File: src/rtl/adv_cfg_pkg.sv
// adv_cfg_pkg: shared types and ADV7513 register map constants for the config sequencer (rev 1.0).
`default_nettype none

package adv_cfg_pkg;

  typedef enum logic [3:0] {
    S_IDLE     = 4'd0,
    S_HPD_WAIT = 4'd1,
    S_LOAD     = 4'd2,
    S_ISSUE    = 4'd3,
    S_WAIT_RSP = 4'd4,
    S_DELAY    = 4'd5,
    S_NEXT     = 4'd6,
    S_DONE     = 4'd7,
    S_ERROR    = 4'd8
  } cfg_state_t;

  typedef struct packed {
    logic       is_delay;
    logic [7:0] reg_addr;
    logic [7:0] data;
  } cfg_entry_t;

  localparam logic [7:0] ADV_REG_POWER      = 8'h41;
  localparam logic [7:0] ADV_REG_VID_IN     = 8'h15;
  localparam logic [7:0] ADV_REG_VID_STYLE  = 8'h16;
  localparam logic [7:0] ADV_REG_VID_ASPECT = 8'h17;
  localparam logic [7:0] ADV_REG_CSC_CTRL   = 8'h18;
  localparam logic [7:0] ADV_REG_HDMI_MODE  = 8'hAF;
  localparam logic [7:0] ADV_REG_AVI_0      = 8'h55;
  localparam logic [7:0] ADV_REG_AVI_1      = 8'h56;
  localparam logic [7:0] ADV_REG_HPD_CFG    = 8'hD6;

  function automatic cfg_entry_t wr(input logic [7:0] reg_addr, input logic [7:0] data);
    return '{is_delay: 1'b0, reg_addr: reg_addr, data: data};
  endfunction

  function automatic cfg_entry_t dly(input logic [7:0] units);
    return '{is_delay: 1'b1, reg_addr: 8'h00, data: units};
  endfunction

endpackage

`default_nettype wire

File: src/rtl/adv_init_rom.sv
// adv_init_rom: ADV7513 power-up table, combinational idx -> entry lookup (rev 1.0).
`default_nettype none

module adv_init_rom
  import adv_cfg_pkg::*;
(
  input  logic [7:0] idx,
  output cfg_entry_t entry
);

  always_comb begin
    entry = '0;
    case (idx)
      8'd0:  entry = wr(ADV_REG_POWER, 8'h10);
      8'd1:  entry = wr(8'h98, 8'h03);
      8'd2:  entry = wr(8'h9A, 8'hE0);
      8'd3:  entry = dly(8'd2);
      8'd4:  entry = wr(8'h9C, 8'h30);
      8'd5:  entry = wr(8'h9D, 8'h61);
      8'd6:  entry = wr(8'hA2, 8'hA4);
      8'd7:  entry = wr(8'hA3, 8'hA4);
      8'd8:  entry = wr(8'hE0, 8'hD0);
      8'd9:  entry = wr(8'hF9, 8'h00);
      8'd10: entry = wr(ADV_REG_VID_IN, 8'h00);
      8'd11: entry = wr(ADV_REG_VID_STYLE, 8'h30);
      8'd12: entry = wr(ADV_REG_VID_ASPECT, 8'h02);
      8'd13: entry = wr(ADV_REG_CSC_CTRL, 8'h46);
      8'd14: entry = wr(ADV_REG_HDMI_MODE, 8'h06);
      8'd15: entry = wr(8'h40, 8'h80);
      8'd16: entry = wr(8'h4C, 8'h04);
      8'd17: entry = wr(ADV_REG_AVI_0, 8'h10);
      8'd18: entry = wr(ADV_REG_AVI_1, 8'h08);
      8'd19: entry = wr(8'h96, 8'h20);
      8'd20: entry = wr(ADV_REG_HPD_CFG, 8'hC0);
      8'd21: entry = wr(8'hBA, 8'h60);
      8'd22: entry = wr(8'h0A, 8'h01);
      8'd23: entry = wr(8'h0B, 8'h0E);
      8'd24: entry = wr(8'h0C, 8'hBC);
      8'd25: entry = wr(8'h01, 8'h00);
      8'd26: entry = wr(8'h02, 8'h18);
      8'd27: entry = wr(8'h03, 8'h00);
      8'd28: entry = wr(8'hD0, 8'h3C);
      8'd29: entry = wr(8'h48, 8'h08);
      8'd30: entry = dly(8'd1);
      8'd31: entry = wr(ADV_REG_POWER, 8'h10);
      default: entry = '0;
    endcase
  end

endmodule

`default_nettype wire

File: src/rtl/adv_config_sequencer.sv
// adv_config_sequencer: walks the ADV7513 init table and issues I2C register writes with NACK retry (rev 1.0).
// Optional hot-plug gating is enabled by defining ADV_CFG_HPD_EN.
`default_nettype none

module adv_config_sequencer
  import adv_cfg_pkg::*;
#(
  parameter logic [6:0] DEV_ADDR    = 7'h39,
  parameter int         NUM_ENTRIES = 32,
  parameter int         MAX_RETRY   = 3,
  parameter int         DELAY_TICKS = 50000
) (
  input  logic       clock,
  input  logic       reset,
  input  logic       start,
  input  logic       hpd,
  output logic       req_valid,
  input  logic       req_ready,
  output logic [6:0] req_dev,
  output logic [7:0] req_reg,
  output logic [7:0] req_data,
  input  logic       rsp_valid,
  input  logic       rsp_nack,
  output logic       busy,
  output logic       done,
  output logic       error,
  output logic [7:0] err_index
);

  localparam int         CNT_W       = $clog2(255 * DELAY_TICKS + 1);
  localparam logic [7:0] LAST_IDX    = 8'(NUM_ENTRIES - 1);
  localparam logic [3:0] RETRY_LIMIT = 4'(MAX_RETRY);

  cfg_state_t       state, next_state;
  cfg_entry_t       rom_entry;
  logic [7:0]       idx;
  logic [3:0]       retry;
  logic [CNT_W-1:0] dly_cnt;
  logic [CNT_W-1:0] dly_load;
  logic             start_q;
  logic             start_rise;
  logic             run_start;
  logic             hpd_gate;

  adv_init_rom u_rom (
    .idx   (idx),
    .entry (rom_entry)
  );

  assign start_rise = start & ~start_q;
  assign dly_load   = CNT_W'(rom_entry.data) * CNT_W'(DELAY_TICKS);

`ifdef ADV_CFG_HPD_EN
  localparam cfg_state_t RUN_ENTRY = S_HPD_WAIT;
  logic hpd_q;
  logic hpd_rise;
  logic hpd_fall;

  always_ff @(posedge clock or posedge reset) begin
    if (reset) hpd_q <= 1'b0;
    else       hpd_q <= hpd;
  end

  assign hpd_rise = hpd & ~hpd_q;
  assign hpd_fall = ~hpd & hpd_q;
  assign hpd_gate = hpd;
`else
  localparam cfg_state_t RUN_ENTRY = S_LOAD;
  logic hpd_unused;
  assign hpd_unused = hpd;
  assign hpd_gate   = 1'b1;
`endif

  always_ff @(posedge clock or posedge reset) begin
    if (reset) state <= S_IDLE;
    else       state <= next_state;
  end

  always_comb begin
    next_state = state;
    run_start  = 1'b0;
    case (state)
      S_IDLE, S_DONE, S_ERROR: begin
        if (start_rise) begin
          run_start  = 1'b1;
          next_state = RUN_ENTRY;
        end
`ifdef ADV_CFG_HPD_EN
        if (state == S_DONE && hpd_rise) begin
          run_start  = 1'b1;
          next_state = S_HPD_WAIT;
        end
`endif
      end
      S_HPD_WAIT: if (hpd_gate) next_state = S_LOAD;
      S_LOAD:     next_state = rom_entry.is_delay ? S_DELAY : S_ISSUE;
      S_ISSUE:    if (req_ready) next_state = S_WAIT_RSP;
      S_WAIT_RSP: begin
        if (rsp_valid) begin
          if (!rsp_nack)                 next_state = S_NEXT;
          else if (retry == RETRY_LIMIT) next_state = S_ERROR;
          else                           next_state = S_ISSUE;
        end
      end
      // A zero-length delay still spends one cycle here before moving on.
      S_DELAY:    if (dly_cnt == '0) next_state = S_NEXT;
      S_NEXT:     next_state = (idx == LAST_IDX) ? S_DONE : S_LOAD;
      default:    next_state = S_IDLE;
    endcase
`ifdef ADV_CFG_HPD_EN
    if (hpd_fall && state != S_IDLE) begin
      next_state = S_IDLE;
      run_start  = 1'b0;
    end
`endif
  end

  always_ff @(posedge clock or posedge reset) begin
    if (reset) begin
      idx       <= '0;
      retry     <= '0;
      dly_cnt   <= '0;
      req_reg   <= '0;
      req_data  <= '0;
      err_index <= '0;
      start_q   <= 1'b0;
    end else begin
      start_q <= start;
      if (run_start) begin
        idx       <= '0;
        retry     <= '0;
        err_index <= '0;
      end
      case (state)
        S_LOAD: begin
          if (rom_entry.is_delay) begin
            dly_cnt <= dly_load;
          end else begin
            req_reg  <= rom_entry.reg_addr;
            req_data <= rom_entry.data;
          end
        end
        S_WAIT_RSP: begin
          if (rsp_valid && rsp_nack && next_state != S_IDLE) begin
            if (retry == RETRY_LIMIT) err_index <= idx;
            else                      retry     <= retry + 4'd1;
          end
        end
        S_DELAY: if (dly_cnt != '0) dly_cnt <= dly_cnt - CNT_W'(1);
        S_NEXT: begin
          retry <= '0;
          if (idx != LAST_IDX) idx <= idx + 8'd1;
        end
        default: ;
      endcase
    end
  end

  assign req_valid = (state == S_ISSUE);
  assign req_dev   = DEV_ADDR;
  assign done      = (state == S_DONE);
  assign error     = (state == S_ERROR);
  assign busy      = !(state == S_IDLE || state == S_DONE || state == S_ERROR);

endmodule

`default_nettype wire

File: config.mk
export PLATFORM = asap7
export DESIGN_NAME = adv_config_sequencer
export DESIGN_NICKNAME = d
export VERILOG_FILES = /design/src/rtl/adv_cfg_pkg.sv /design/src/rtl/adv_init_rom.sv /design/src/rtl/adv_config_sequencer.sv
export SDC_FILE = /design/constraint.sdc
export NUM_CORES = 1
export LEC_CHECK = 0
export BUFFER_PORTS_ARGS = -buffer_cell BUFx2_ASAP7_75t_R
export CELL_PAD_IN_SITES_DETAIL_PLACEMENT = 1
export CELL_PAD_IN_SITES_GLOBAL_PLACEMENT = 1
export CORE_UTILIZATION = 35
export CORNER = TC
export DETAILED_ROUTE_END_ITERATION = 10
export HOLD_SLACK_MARGIN = 2.0
export PLACE_DENSITY_LB_ADDON = 0.25
export SLEW_MARGIN = 20
export SYNTH_ARGS = -nofsm -noshare
export SYNTH_HDL_FRONTEND = slang
export SYNTH_SLANG_ARGS = --single-unit
File: constraint.sdc
# times in ps, capacitances in fF
create_clock -name clock -period 347 [get_ports clock]
set_input_delay 69.4 -clock clock [delete_from_list [all_inputs] [get_ports clock]]
set_output_delay 69.4 -clock clock [all_outputs]
set_load 2 [all_outputs]
# After elaboration in Yosys (flattened, before gate mapping)
# Memories as Yosys holds them, arrays and structs flattened.
# Index checks and enable logic that the tools add are counted.
# op_classes
add_sub_neg	3
multipliers	1
n_eq_ne	13
mux	26
n_bitwise	3
reduce_logical	14
# op_table
op	n
$mux 8	7
$mux 24	2
$pmux 24 s2	1
$mux 4	9
$pmux 4 s7	1
$logic_not 24->1	1
$reduce_bool 24->1	1
$sub 24x1->24 const B	1
$mul 8x12->20 const B	1
$mux 17	1
$eq 4x3->1 const B	4
$eq 4x2->1 const B	3
$add 8x1->8 const B	1
$eq 8x5->1 const B	1
$ne 8x5->1 const B	1
$pmux 4 s2	1
$mux 3	2
$add 4x1->4 const B	1
$eq 4x1->1 const B	1
$eq 4x4->1 const B	1
$logic_not 4->1	1
$ne 2x2->1 const B	2
$reduce_bool 4->1	1
$logic_not 3->1	1
other kinds (10)	14
# totals
register_bits	65
mem_bits_ro	544
inputBits	7
output_inout_bits	35
mem_count	1
# mem_list
memory	words	word_bits	read_ports	rd_ports_with_merged_regs	wr	line	source
(name not given)	32	17	1	0	0	adv_init_rom.sv:13	case (idx)

# Depth between registers and ports, before layout
# Gate-level depths: netlist (run 1).
# depth
word_depth	9
ltp_mapped	10
ltp_nobuf	8

# By module
# From an unflattened synthesis (run 1), not the netlist that was laid out.
# unflattened
hier_cells	808
area_unflattened_um2	100.340
# modules_own_cells
mod	instances	cells_per_inst	area_each_um2
adv_config_sequencer	1	679	86.970
adv_init_rom	1	129	13.370

# Worst setup path before layout (run 1)
# Ideal clock, no wire load.
# synth_timing
path_kind	register to register
from	register dly_cnt[0]
to	register dly_cnt[21]
setup_ps	27.8
t_arrival_ps	348.9
path_slack_ps	-29.8
stages_incl_launch_ff	9
cell_sequence	DFFASRHQNx1 > AND5x2 > AND4x2 > AND5x2 > AND3x4 > AOI211x1 > BUFx3 > OA21x2 > OAI21x1
# synth_between
elab_chain_cells	3
word_cells_on_any_way	6
# synth_rtl
item	line	source
from (decl)	adv_config_sequencer.sv:38	logic [CNT_W-1:0] dly_cnt;
from (signal assigned)	adv_config_sequencer.sv:137	dly_cnt <= dly_load;
from (signal assigned)	adv_config_sequencer.sv:149	S_DELAY: if (dly_cnt != '0) dly_cnt <= dly_cnt - CNT_W'(1);
$sub 24x1->24 or $reduce_bool 24->1 (tied branches)	adv_config_sequencer.sv:149	
$mux 24 or $ne 2x2->1 (tied branches)	--	
$pmux 24 s2 or $reduce_and 3->1 (tied branches)	--	
# Several ways; a longest one is shown, not always the timed one. The select of a mux whose other input is x is not followed.
# A chain may end at the register's enable or synchronous reset.

# Worst setup path in the final report (run 1)
# layout_timing
from	register dly_cnt[3]
to	register dly_cnt[20]
# Same word-level chain as after synthesis.

==> impl_metrics.py, run 1 <==
metrics = {
    "status": {
        "outcome": "complete, but fails checks",
        "violations": "negative setup slack",
    },
    "sta": {
        "fin_setup_tns_ps": -23.0,
        "fmax_ghz": 2.83,
        "hold_viol": 0,
        "setup_viol": 6,
        "finClkSkew_ps": 4.52,
        "period_share": 1.02,
        "tightest_slew_ps": 151,
        "drv_slew": 0,
        "period_needed_ps": 353,
        "rsz0062_at_grt": "yes",
        "worst_slew_margin_rel": 0.527,
        "setup_ws_ps": -6.09,
    },
    "floorplan": {
        "io_pins": 42,
        "die-width_um": 16.4,
        "die-area_um2": 270,
        "rows": 53,
        "die_y_um": 16.4,
        "start_util": 0.354,
        "core_area_um2": 206,
    },
    "synthesis": {
        "synth_flop_cell": "DFFASRHQNx1",
        "ys_seq_area_frac": 0.338,
        "synth_top_area_cell": "DFFASRHQNx1",
        "ys_ff_latch": 65,
        "synth_area_leaders": "DFFASRHQNx1 34%, AO21x1 7.8%, AND3x1 5.2%",
        "yosysTopAreaCellShare": 0.338,
        "syn_area_per_cell_um2": 0.125,
        "ys_types": 39,
        "synthCells": 584,
        "synth-async-reset-ratio": 1.00,
        "yosysWarnings": 1,
        "syn_area_um2": 72.8,
    },
    "worst_setup_path": {
        "reg2reg_setup_slack_ps": -6,
        "cp_max_fo": 4,
        "crit_type": "reg2reg",
        "critPathLaunchType": "flip-flop",
        "cp-endpoint": "dly_cnt[20]",
        "worstSetupEndpointType": "flip-flop",
        "regToRegStartpoint": "dly_cnt[3]",
        "cp_data_arrival_time_ps": 400,
        "required_ps": 394,
        "r2r-end": "dly_cnt[20]",
        "crit_start": "dly_cnt[3]",
        "r2r_cells": 9,
    },
    "clock_network": {
        "root_buffer": "BUFx4",
        "cts.path.max_buffers": 2,
        "clock_latency_ps": 64,
        "cts_sinks": 65,
        "clk_pin_slew_ps": 23,
        "tritoncts": "done",
        "numCtsBuffers": 9,
        "htree_num_levels": 3,
    },
    "finish": {
        "antennaDiodeCount": 0,
        "layout.nets": 767,
        "largest_reg_flops": 24,
        "area.growth.synth_to_final_pct": 25.2,
        "drive_gt1_frac": 0.362,
        "largest-register": "dly_cnt",
        "num-fill-cells": 1401,
    },
    "route": {
        "wl_m3_um": 1030,
        "wl_m2_um": 760,
        "vias_per_cell": 7.21,
        "drc": 0,
        "wirelength_um": 1960,
        "drtAntennaViolNets": 0,
        "via_count": 6283,
        "drt_pass1_iterations": 3,
        "routed-wl-m4_um": 135,
        "first_iter_violations": 116,
        "wl_per_cell_um": 2.25,
    },
    "grt": {
        "grt_pass1_wl_um": 3040,
        "grt_usage": 0.0882,
        "grt_max_degree": 36,
        "gr-total-overflow": 0,
        "first_global_vias": 6011,
    },
    "pwr": {
        "power_density_mw_per_mm2": 19700,
        "finalPower_mw": 1.80,
        "ir_worst_vdd_mv": 4.55,
        "power.leakage_nw": 80.5,
    },
    "place": {
        "io_buffers": 33,
        "post-dp-hpwl_um": 1430,
        "routabilityCongestion": 0.566,
    },
    "run": {
        "drv_cap": 0,
    },
    "hold_path": {
        "hp-class": "in2reg",
    },
}
-- synth_stat cells, drive strengths merged (4+ instances only) --
library cell	n
AO21	65
DFFASRHQN	65
INV	62
BUF	49
AND3	44
NAND2	42
OA21	32
AND2	31
OR3	23
OAI21	20
NOR2	19
OA211	19
AO32	16
AOI21	16
OAI22	13
OR2	11
AND4	9
AND5	7
OR4	7
AO221	4
AO22	4
OR5	4
XNOR2	4
-- power breakdown --
part	internal, mW	total, mW	switching (mW)
Sequential	0.297	0.354	0.0575
Combinational	0.651	1.27	0.615
Clock	0.0913	0.179	0.0876
-- metrics by stage --
step           hold slack (ps)  worst slack [ps]  cells  utilization  cell area (um^2)
2_1_floorplan             54.8             -19.9    654            -              75.9
3_3_place_gp              56.8             -8.66    835        0.421              86.6
3_5_place_dp              57.2             -10.7    835        0.421              86.6
4_1_cts                   3.55             -6.32    858        0.435              89.5
5_1_grt                   18.5             -12.5    871        0.444              91.2
6_report                  22.5             -6.09    871        0.444              91.2
-- critical path: stages (launching register included) --
cell,delay [ps]
DFFASRHQNx1,66
AND5x2,47
AND4x2,41
AND5x2,36
AND3x4,29
AOI211x1,21
BUFx6f,33
OAI21x1,14
OA21x2,29
AO21x1,15
-- kinds of logic (layout without fill, tap and decap cells) --
group | Yosys count | in the layout | synth area share
AO/OA/AOI/OAI | 199 | 199 | 0.301
AND/OR/NAND/NOR | 199 | 199 | 0.255
buffers and inverters | 111 | 222 | 0.0867
flip-flops | 65 | 65 | 0.338
XOR/XNOR | 7 | 7 | 0.0154
other | 2 | 72 | 0.00120
adder cells (fa/ha/maj) | 1 | 1 | 0.00180
-- how the worst min path moves through the flow --
stage                 startpoint      endpoint  slack (ps)  cells after the start
floorplan             req_reg[2]    req_reg[2]          55                      1
global placement      req_reg[2]    req_reg[2]          57                      1
detailed placement  err_index[5]  err_index[5]          57                      1
CTS                        start       start_q           4                      1
global route               start       start_q          19                      2
finish                     start       start_q          22                      2
-- layout by cell type (no fill, tap or decap), types with 19 or more instances in the layout --
master,count
BUFx2,36
AND2x2,30
OR3x1,23
NAND2x1,42
TIEHIx1,69
DFFASRHQNx1,65
AO21x1,65
OAI21x1,20
INVx1,57
OA21x2,32
AND3x1,42
OA211x2,19
BUFx3,88
-- timing repair --
action,CTS,global route
hold endpoints to repair,0,1
cloned,1,3
hold buffers,0,1
setup endpoints to repair,17,31
pin swaps,4,8
resized for setup,5,14
setup buffers,6,9
-- layer usage --
layer / track usage / share of wire / up-vias
M7: 0 / 0 / -
M1: - / - / 2347
M3: 0.192 / 0.52 / 290
M2: 0.197 / 0.39 / 3600
M4: 0.0205 / 0.069 / 46
M5: 0.0167 / 0.020 / 0
M6: 0 / 0 / 0
-- cell type report --
cell class	count	area, um^2	area share
multi-input cells	406	42.0	0.461
flip-flops and latches	65	24.6	0.270
repair buffers	144	13.6	0.149
tie cells	72	3.15	0.0345
well taps	106	3.09	0.0339
inverters	62	2.80	0.0307
clock buffers	13	1.65	0.0181
clock inverters	3	0.248	0.00272
No activity file was read; power rests on OpenSTA's default activity.
==> inputs of run 2 (changes only) <==
SYNTH_HIERARCHICAL = 1   (was unset)
SYNTH_MINIMUM_KEEP_SIZE = 0   (was unset)
==> run 2 against run 1 <==
Net effect: the run still ends with negative setup slack unresolved; final area increased by 47%; non-clock buffer count grew 156; sequential cell count unchanged; setup slack got worse by 320 ps; via count is 38% higher; count of clock-buffer cells in the layout shrank 2; sequential power rose by 7.1%; power up 110%; register-to-register slack worse by 320 ps; global-route usage increased by 0.25 points; worst hold slack worse by 15 ps; critical path type unchanged; critical endpoint is now dly_cnt[17].
==> impl_metrics.py, run 2 <==
metrics = {
    "synthesis": {
        "syn_area_um2": 100,
        "yosysTopAreaCellShare": 0.246,
        "yosysWarnings": 33,
        "synth-async-reset-ratio": 1.00,
        "ys_types": 47,
        "ys_seq_area_frac": 0.246,
        "synth_most_common_cell": "INVx1",
        "synthCells": 808,
        "ys_ff_latch": 65,
        "synth_top_area_cell": "DFFASRHQNx1",
        "synth_area_leaders": "DFFASRHQNx1 25%, XNOR2x2 5.6%, AO21x1 5.5%",
        "ys_top_cells_by_count": "76 x INVx1, 65 x DFFASRHQNx1, 63 x AO21x1",
        "synth_flop_cell": "DFFASRHQNx1",
        "syn_area_per_cell_um2": 0.124,
    },
    "route": {
        "wl_m3_um": 1370,
        "wl_m2_um": 1130,
        "drc": 0,
        "vias_per_cell": 6.94,
        "via_count": 8674,
        "routed-wl-m4_um": 126,
        "drt_pass1_iterations": 4,
        "wirelength_um": 2660,
        "wl_per_cell_um": 2.13,
        "routed.top_layer": "M5",
        "first_iter_violations": 186,
        "drtAntennaViolNets": 0,
    },
    "sta": {
        "worst_slew_margin_rel": 0.532,
        "drv_slew": 0,
        "finClkSkew_ps": 5.12,
        "period_needed_ps": 675,
        "tightest_slew_ps": 150,
        "fmax_ghz": 1.48,
        "setup_viol": 45,
        "period_share": 1.95,
        "hold_ws_ps": 7.72,
        "setup_ws_ps": -328,
        "rsz0062_at_grt": "yes",
        "hold_viol": 0,
    },
    "finish": {
        "area.growth.synth_to_final_pct": 33.6,
        "drive_gt1_frac": 0.505,
        "final_cell_mix": "217 x BUFx3, 69 x TIEHIx1, 66 x INVx1",
        "num-fill-cells": 1988,
        "largest-register": "dly_cnt",
        "largest_reg_flops": 24,
        "layout.nets": 1140,
        "antennaDiodeCount": 0,
        "final_common_cell": "BUFx3",
        "fin_util": 0.474,
    },
    "clock_network": {
        "clk_pin_slew_ps": 23,
        "tritoncts": "done",
        "clock_latency_ps": 65,
        "htree_num_levels": 3,
        "cts.path.max_buffers": 2,
        "cts_sinks": 65,
        "numCtsBuffers": 9,
        "root_buffer": "BUFx4",
    },
    "worst_setup_path": {
        "cp_common_cell": "FAx1",
        "required_ps": 394,
        "worstSetupEndpointType": "flip-flop",
        "regToRegStartpoint": "idx[0]",
        "r2r-end": "dly_cnt[17]",
        "cp_slowest_cell": "DFFASRHQNx1",
        "max_stage_delay_ps": 72,
        "r2r_cells": 20,
        "crit_type": "reg2reg",
        "cp_max_fo": 5,
        "reg2reg_setup_slack_ps": -328,
        "cp-endpoint": "dly_cnt[17]",
        "critPathLaunchType": "flip-flop",
        "cp_cell_sequence": "INVx3 -> INVx5 -> OA211x2 -> AO221x1 -> AO32x1 -> INVx2 -> FAx1 -> INVx1 -> FAx1 -> FAx1 -> BUFx3 -> INVx3 -> FAx1 -> INVx1 -> OA211x2 -> OR3x1 -> AND3x1 -> AO32x1 -> XNOR2x2 -> AO221x1",
        "crit_start": "idx[0]",
        "cp_data_arrival_time_ps": 723,
    },
    "pwr": {
        "p_sw_mw": 1.58,
        "p_seq_frac": 0.103,
        "power.leakage_nw": 133,
        "power_density_mw_per_mm2": 27600,
        "ir_worst_vdd_mv": 9.72,
        "internal_power_mw": 2.11,
        "swShare": 0.428,
        "clkPwrFrac": 0.043,
        "power_frac_comb": 0.855,
    },
    "floorplan": {
        "start_util": 0.355,
        "die-area_um2": 358,
        "die-width_um": 18.9,
        "die_y_um": 18.9,
        "core_area_um2": 283,
        "io_pins": 42,
        "rows": 62,
    },
    "grt": {
        "gr-total-overflow": 0,
        "grt_usage": 0.0907,
        "grt_max_degree": 32,
        "first_global_vias": 8373,
        "grt_pass1_wl_um": 4270,
    },
    "place": {
        "post-place-ws_ps": -360,
        "post-dp-hpwl_um": 2080,
        "io_buffers": 33,
        "routabilityCongestion": 0.602,
    },
    "run": {
        "drv_cap": 0,
    },
    "hold_path": {
        "hp-class": "in2reg",
    },
    "status": {
        "violations": "negative setup slack",
        "outcome": "complete, but fails checks",
    },
}
[run 2: power by group through the flow]
stage | registers, mW | clock network, mW | logic (mW)
2_1_floorplan | 0.386 | 0 | 2.07
3_3_place_gp | 0.374 | 0 | 2.93
3_5_place_dp | 0.375 | 0 | 2.95
4_1_cts | 0.376 | 0.159 | 3.13
5_1_grt | 0.385 | 0.167 | 3.29
6_report | 0.379 | 0.157 | 3.16
[run 2: routing by layer]
layer | vias up | global-route usage
M7 | - | 0
M6 | 0 | 0
M5 | 0 | 0.0160
M4 | 42 | 0.0124
M3 | 297 | 0.194
M2 | 4985 | 0.215
M1 | 3350 | -
[run 2: worst min-delay path by stage]
| stage | end | from | depth (start not counted) | slack [ps] |
|---|---|---|---|---|
| after floorplan | dly_cnt[6] | dly_cnt[6] | 1 | 59 |
| final | start_q | start | 1 | 8 |
| after CTS | start_q | start | 1 | 6 |
| after global routing | start_q | start | 1 | 4 |
| after global placement | dly_cnt[6] | dly_cnt[6] | 1 | 63 |
| after detailed placement | dly_cnt[6] | dly_cnt[6] | 1 | 61 |
[run 2: critical path, delay by kind of cell (launching register included)]
kind	cells	cell delay, ps
buffers and inverters	7	126
AO/OA/AOI/OAI	6	191
XOR/XNOR	1	29
AND/OR/NAND/NOR	2	53
adder cells (fa/ha/maj)	4	184
flip-flops	1	72
[run 2: cells by family after synthesis]
family          after synthesis  share of synthesized area
simple gates                275                      0.255
compound gates              240                      0.280
buf+inv                     151                     0.0963
flops                        65                      0.246
xor+xnor                     54                     0.0875
fa+ha+maj                    21                     0.0355
other cells                   2                   0.000872
[run 2: layout make-up]
class,instances,area (um^2),area share
multi-input combinational,590,67.9,0.507
tie,72,3.15,0.0235
inverter,84,4.13,0.0308
clock buffer,11,1.27,0.00946
sequential,65,24.6,0.184
timing repair buffer,300,29.0,0.216
clock inverter,4,0.335,0.00250
tap,124,3.62,0.0270
[run 2: repair_timing]
| action | in CTS | in global routing |
|---|---|---|
| gates resized for setup | 87 | 21 |
| hold buffers | 0 | 0 |
| pin swaps | 66 | 37 |
| setup buffers | 23 | 10 |
| cloned | 4 | 0 |
| setup endpoints to repair | 46 | 47 |
[run 2: stage by stage]
stage                     cell area (um^2)  std cells  TNS [ps]  power [mW]
after floorplan                        104        878     -5340        2.45
after global placement                 125       1204     -6858        3.31
after detailed placement               125       1204     -7083        3.32
after CTS                              133       1244     -5710        3.66
after global routing                   134       1250     -6464        3.84
final                                  134       1250     -5814        3.70
==> inputs of run 3 (changes only) <==
CTS_BUF_LIST = BUFx16f_ASAP7_75t_R   (was unset)
==> run 3 against run 2 <==
Net effect: the flow still finishes with violations (negative setup slack); via count increased by 0.52%; sequential power is essentially flat; first-iteration DRC count rose by 10%; maximum frequency down 0.29%; die area is the same; highest routed layer unchanged; final area rose by 1.3%; clock skew grew 1.5 ps; non-clock buffer count did not move; setup slack got worse by 1.9 ps; clock power increased by 85%; utilization is 0.59 points higher.
==> impl_metrics.py, run 3 (synthesized netlist as in run 2, its figures left out) <==
metrics = {
    "status": {
        "outcome": "complete, but fails checks",
        "violations": "negative setup slack",
    },
    "worst_setup_path": {
        "crit_type": "reg2reg",
        "regToRegStartpoint": "idx[0]",
        "r2r-end": "dly_cnt[17]",
        "r2r_cells": 21,
        "reg2reg_setup_slack_ps": -330,
        "worstSetupEndpointType": "flip-flop",
        "cp.buffers_inverters": 7,
        "required_ps": 375,
        "cp_top_family": "adder cells",
        "cp_common_cell": "FAx1",
        "crit_cells": 21,
        "max_stage_delay_ps": 64,
        "crit_start": "idx[0]",
        "cp_data_arrival_time_ps": 705,
        "cp_slowest_cell": "DFFASRHQNx1",
        "cp_cell_sequence": "INVx2 -> BUFx3 -> NAND2x1 -> AOI21x1 -> AO21x1 -> AO32x1 -> INVx2 -> FAx1 -> INVx1 -> FAx1 -> FAx1 -> BUFx3 -> INVx2 -> FAx1 -> INVx1 -> OA211x2 -> OR3x1 -> AND3x1 -> AO32x1 -> XNOR2x2 -> AO221x1",
        "critPathLaunchType": "flip-flop",
        "cp-endpoint": "dly_cnt[17]",
        "cp_max_fo": 5,
    },
    "finish": {
        "antennaDiodeCount": 0,
        "final_cell_mix": "217 x BUFx3, 69 x TIEHIx1, 66 x INVx1",
        "layout.nets": 1140,
        "largest-register": "dly_cnt",
        "largest_reg_flops": 24,
        "drive_gt1_frac": 0.504,
        "final_common_cell": "BUFx3",
        "final_area_um2": 136,
        "area.growth.synth_to_final_pct": 35.2,
    },
    "pwr": {
        "power.leakage_nw": 136,
        "power_density_mw_per_mm2": 28300,
        "ir_worst_vdd_mv": 9.66,
        "finalPower_mw": 3.83,
    },
    "floorplan": {
        "die-area_um2": 358,
        "start_util": 0.355,
        "die-width_um": 18.9,
        "rows": 62,
        "io_pins": 42,
        "core_area_um2": 283,
        "die_y_um": 18.9,
    },
    "hold_path": {
        "holdPathStages": 1,
        "hp-class": "in2reg",
    },
    "sta": {
        "fmax_ghz": 1.48,
        "setup_ws_ps": -330,
        "period_needed_ps": 677,
        "tightest_slew_ps": 149,
        "drv_slew": 0,
        "finClkSkew_ps": 6.63,
        "hold_viol": 0,
        "worst_slew_margin_rel": 0.534,
        "period_share": 1.95,
        "rsz0062_at_grt": "yes",
        "setup_viol": 45,
    },
    "grt": {
        "grt_max_degree": 32,
        "gr-total-overflow": 0,
        "first_global_vias": 8389,
        "grt_usage": 0.0906,
        "grt_pass1_wl_um": 4280,
    },
    "place": {
        "routabilityCongestion": 0.602,
        "placed_area_um2": 125,
        "post-dp-hpwl_um": 2080,
        "io_buffers": 33,
    },
    "route": {
        "wl_per_cell_um": 2.14,
        "vias_per_cell": 6.98,
        "first_iter_violations": 205,
        "drt_pass1_iterations": 3,
        "drc": 0,
        "wirelength_um": 2670,
        "drtAntennaViolNets": 0,
        "via_count": 8719,
    },
    "clock_network": {
        "numCtsBuffers": 9,
        "htree_num_levels": 3,
        "cts.path.max_buffers": 2,
        "tritoncts": "done",
        "clk_pin_slew_ps": 11,
        "cts_sinks": 65,
        "clock_latency_ps": 50,
        "root_buffer": "BUFx16f",
    },
    "run": {
        "drv_cap": 0,
    },
}
run 3: changes by cell type in the layout (fill, tap and decap cells not counted), moves of 2 or more:
cell	delta
AND3x1	+2
AND3x2	-2
BUFx6f	+2
BUFx8	-2
INVx3	-2
BUFx4	-9
BUFx16f	+9
BUFx4f	-2
INVx2	+4
run 3: repair_timing:
action,4_1_cts,5_1_grt
setup buffers,22,10
gates cloned,4,0
resized for setup,84,20
setup endpoints to repair,46,46
pin swaps,48,27
hold buffers,0,0
run 3: per-stage QoR:
| step | setup slack (ps) | setup TNS [ps] | util | hold slack (ps) | cells |
|---|---|---|---|---|---|
| 6_report | -330 | -5772 | 0.480 | 27.5 | 1250 |
| 5_1_grt | -354 | -6447 | 0.480 | 26.5 | 1250 |
| 4_1_cts | -336 | -5738 | 0.474 | 24.2 | 1243 |
| 3_5_place_dp | -360 | -7083 | 0.443 | 61.2 | 1204 |
| 3_3_place_gp | -347 | -6858 | 0.443 | 62.6 | 1204 |
| 2_1_floorplan | -397 | -5340 | - | 58.5 | 878 |
run 3: layout make-up:
class / instances / area [um^2]
multi-input combinational: 590 / 67.8
clock buffer: 9 / 2.89
sequential: 65 / 24.6
clock inverter: 6 / 0.452
timing repair buffer: 300 / 29.1
tap: 124 / 3.62
inverter: 84 / 4.10
fill: 1977 / 147
tie: 72 / 3.15
run 3: routing by layer:
layer / GRT usage / wire, um / vias up
M3: 0.193 / 1370 / 330
M4: 0.0113 / 138 / 40
M1: - / - / 3353
M2: 0.216 / 1120 / 4996
M5: 0.0169 / 41 / 0
M7: 0 / 0 / -
M6: 0 / 0 / 0
run 3: power by group:
part | switching [mW] | total, mW | leakage (nW) | internal (mW)
Combinational | 1.42 | 3.16 | 120 | 1.74
Sequential | 0.0689 | 0.381 | 10.5 | 0.312
Clock | 0.107 | 0.291 | 5.09 | 0.184
run 3: worst min-delay path by stage:
stage / startpoint / end / slack [ps]
global route: start / start_q / 26
CTS: start / start_q / 24
detailed placement: dly_cnt[6] / dly_cnt[6] / 61
global placement: dly_cnt[6] / dly_cnt[6] / 63
floorplan: dly_cnt[6] / dly_cnt[6] / 59
finish: start / start_q / 28
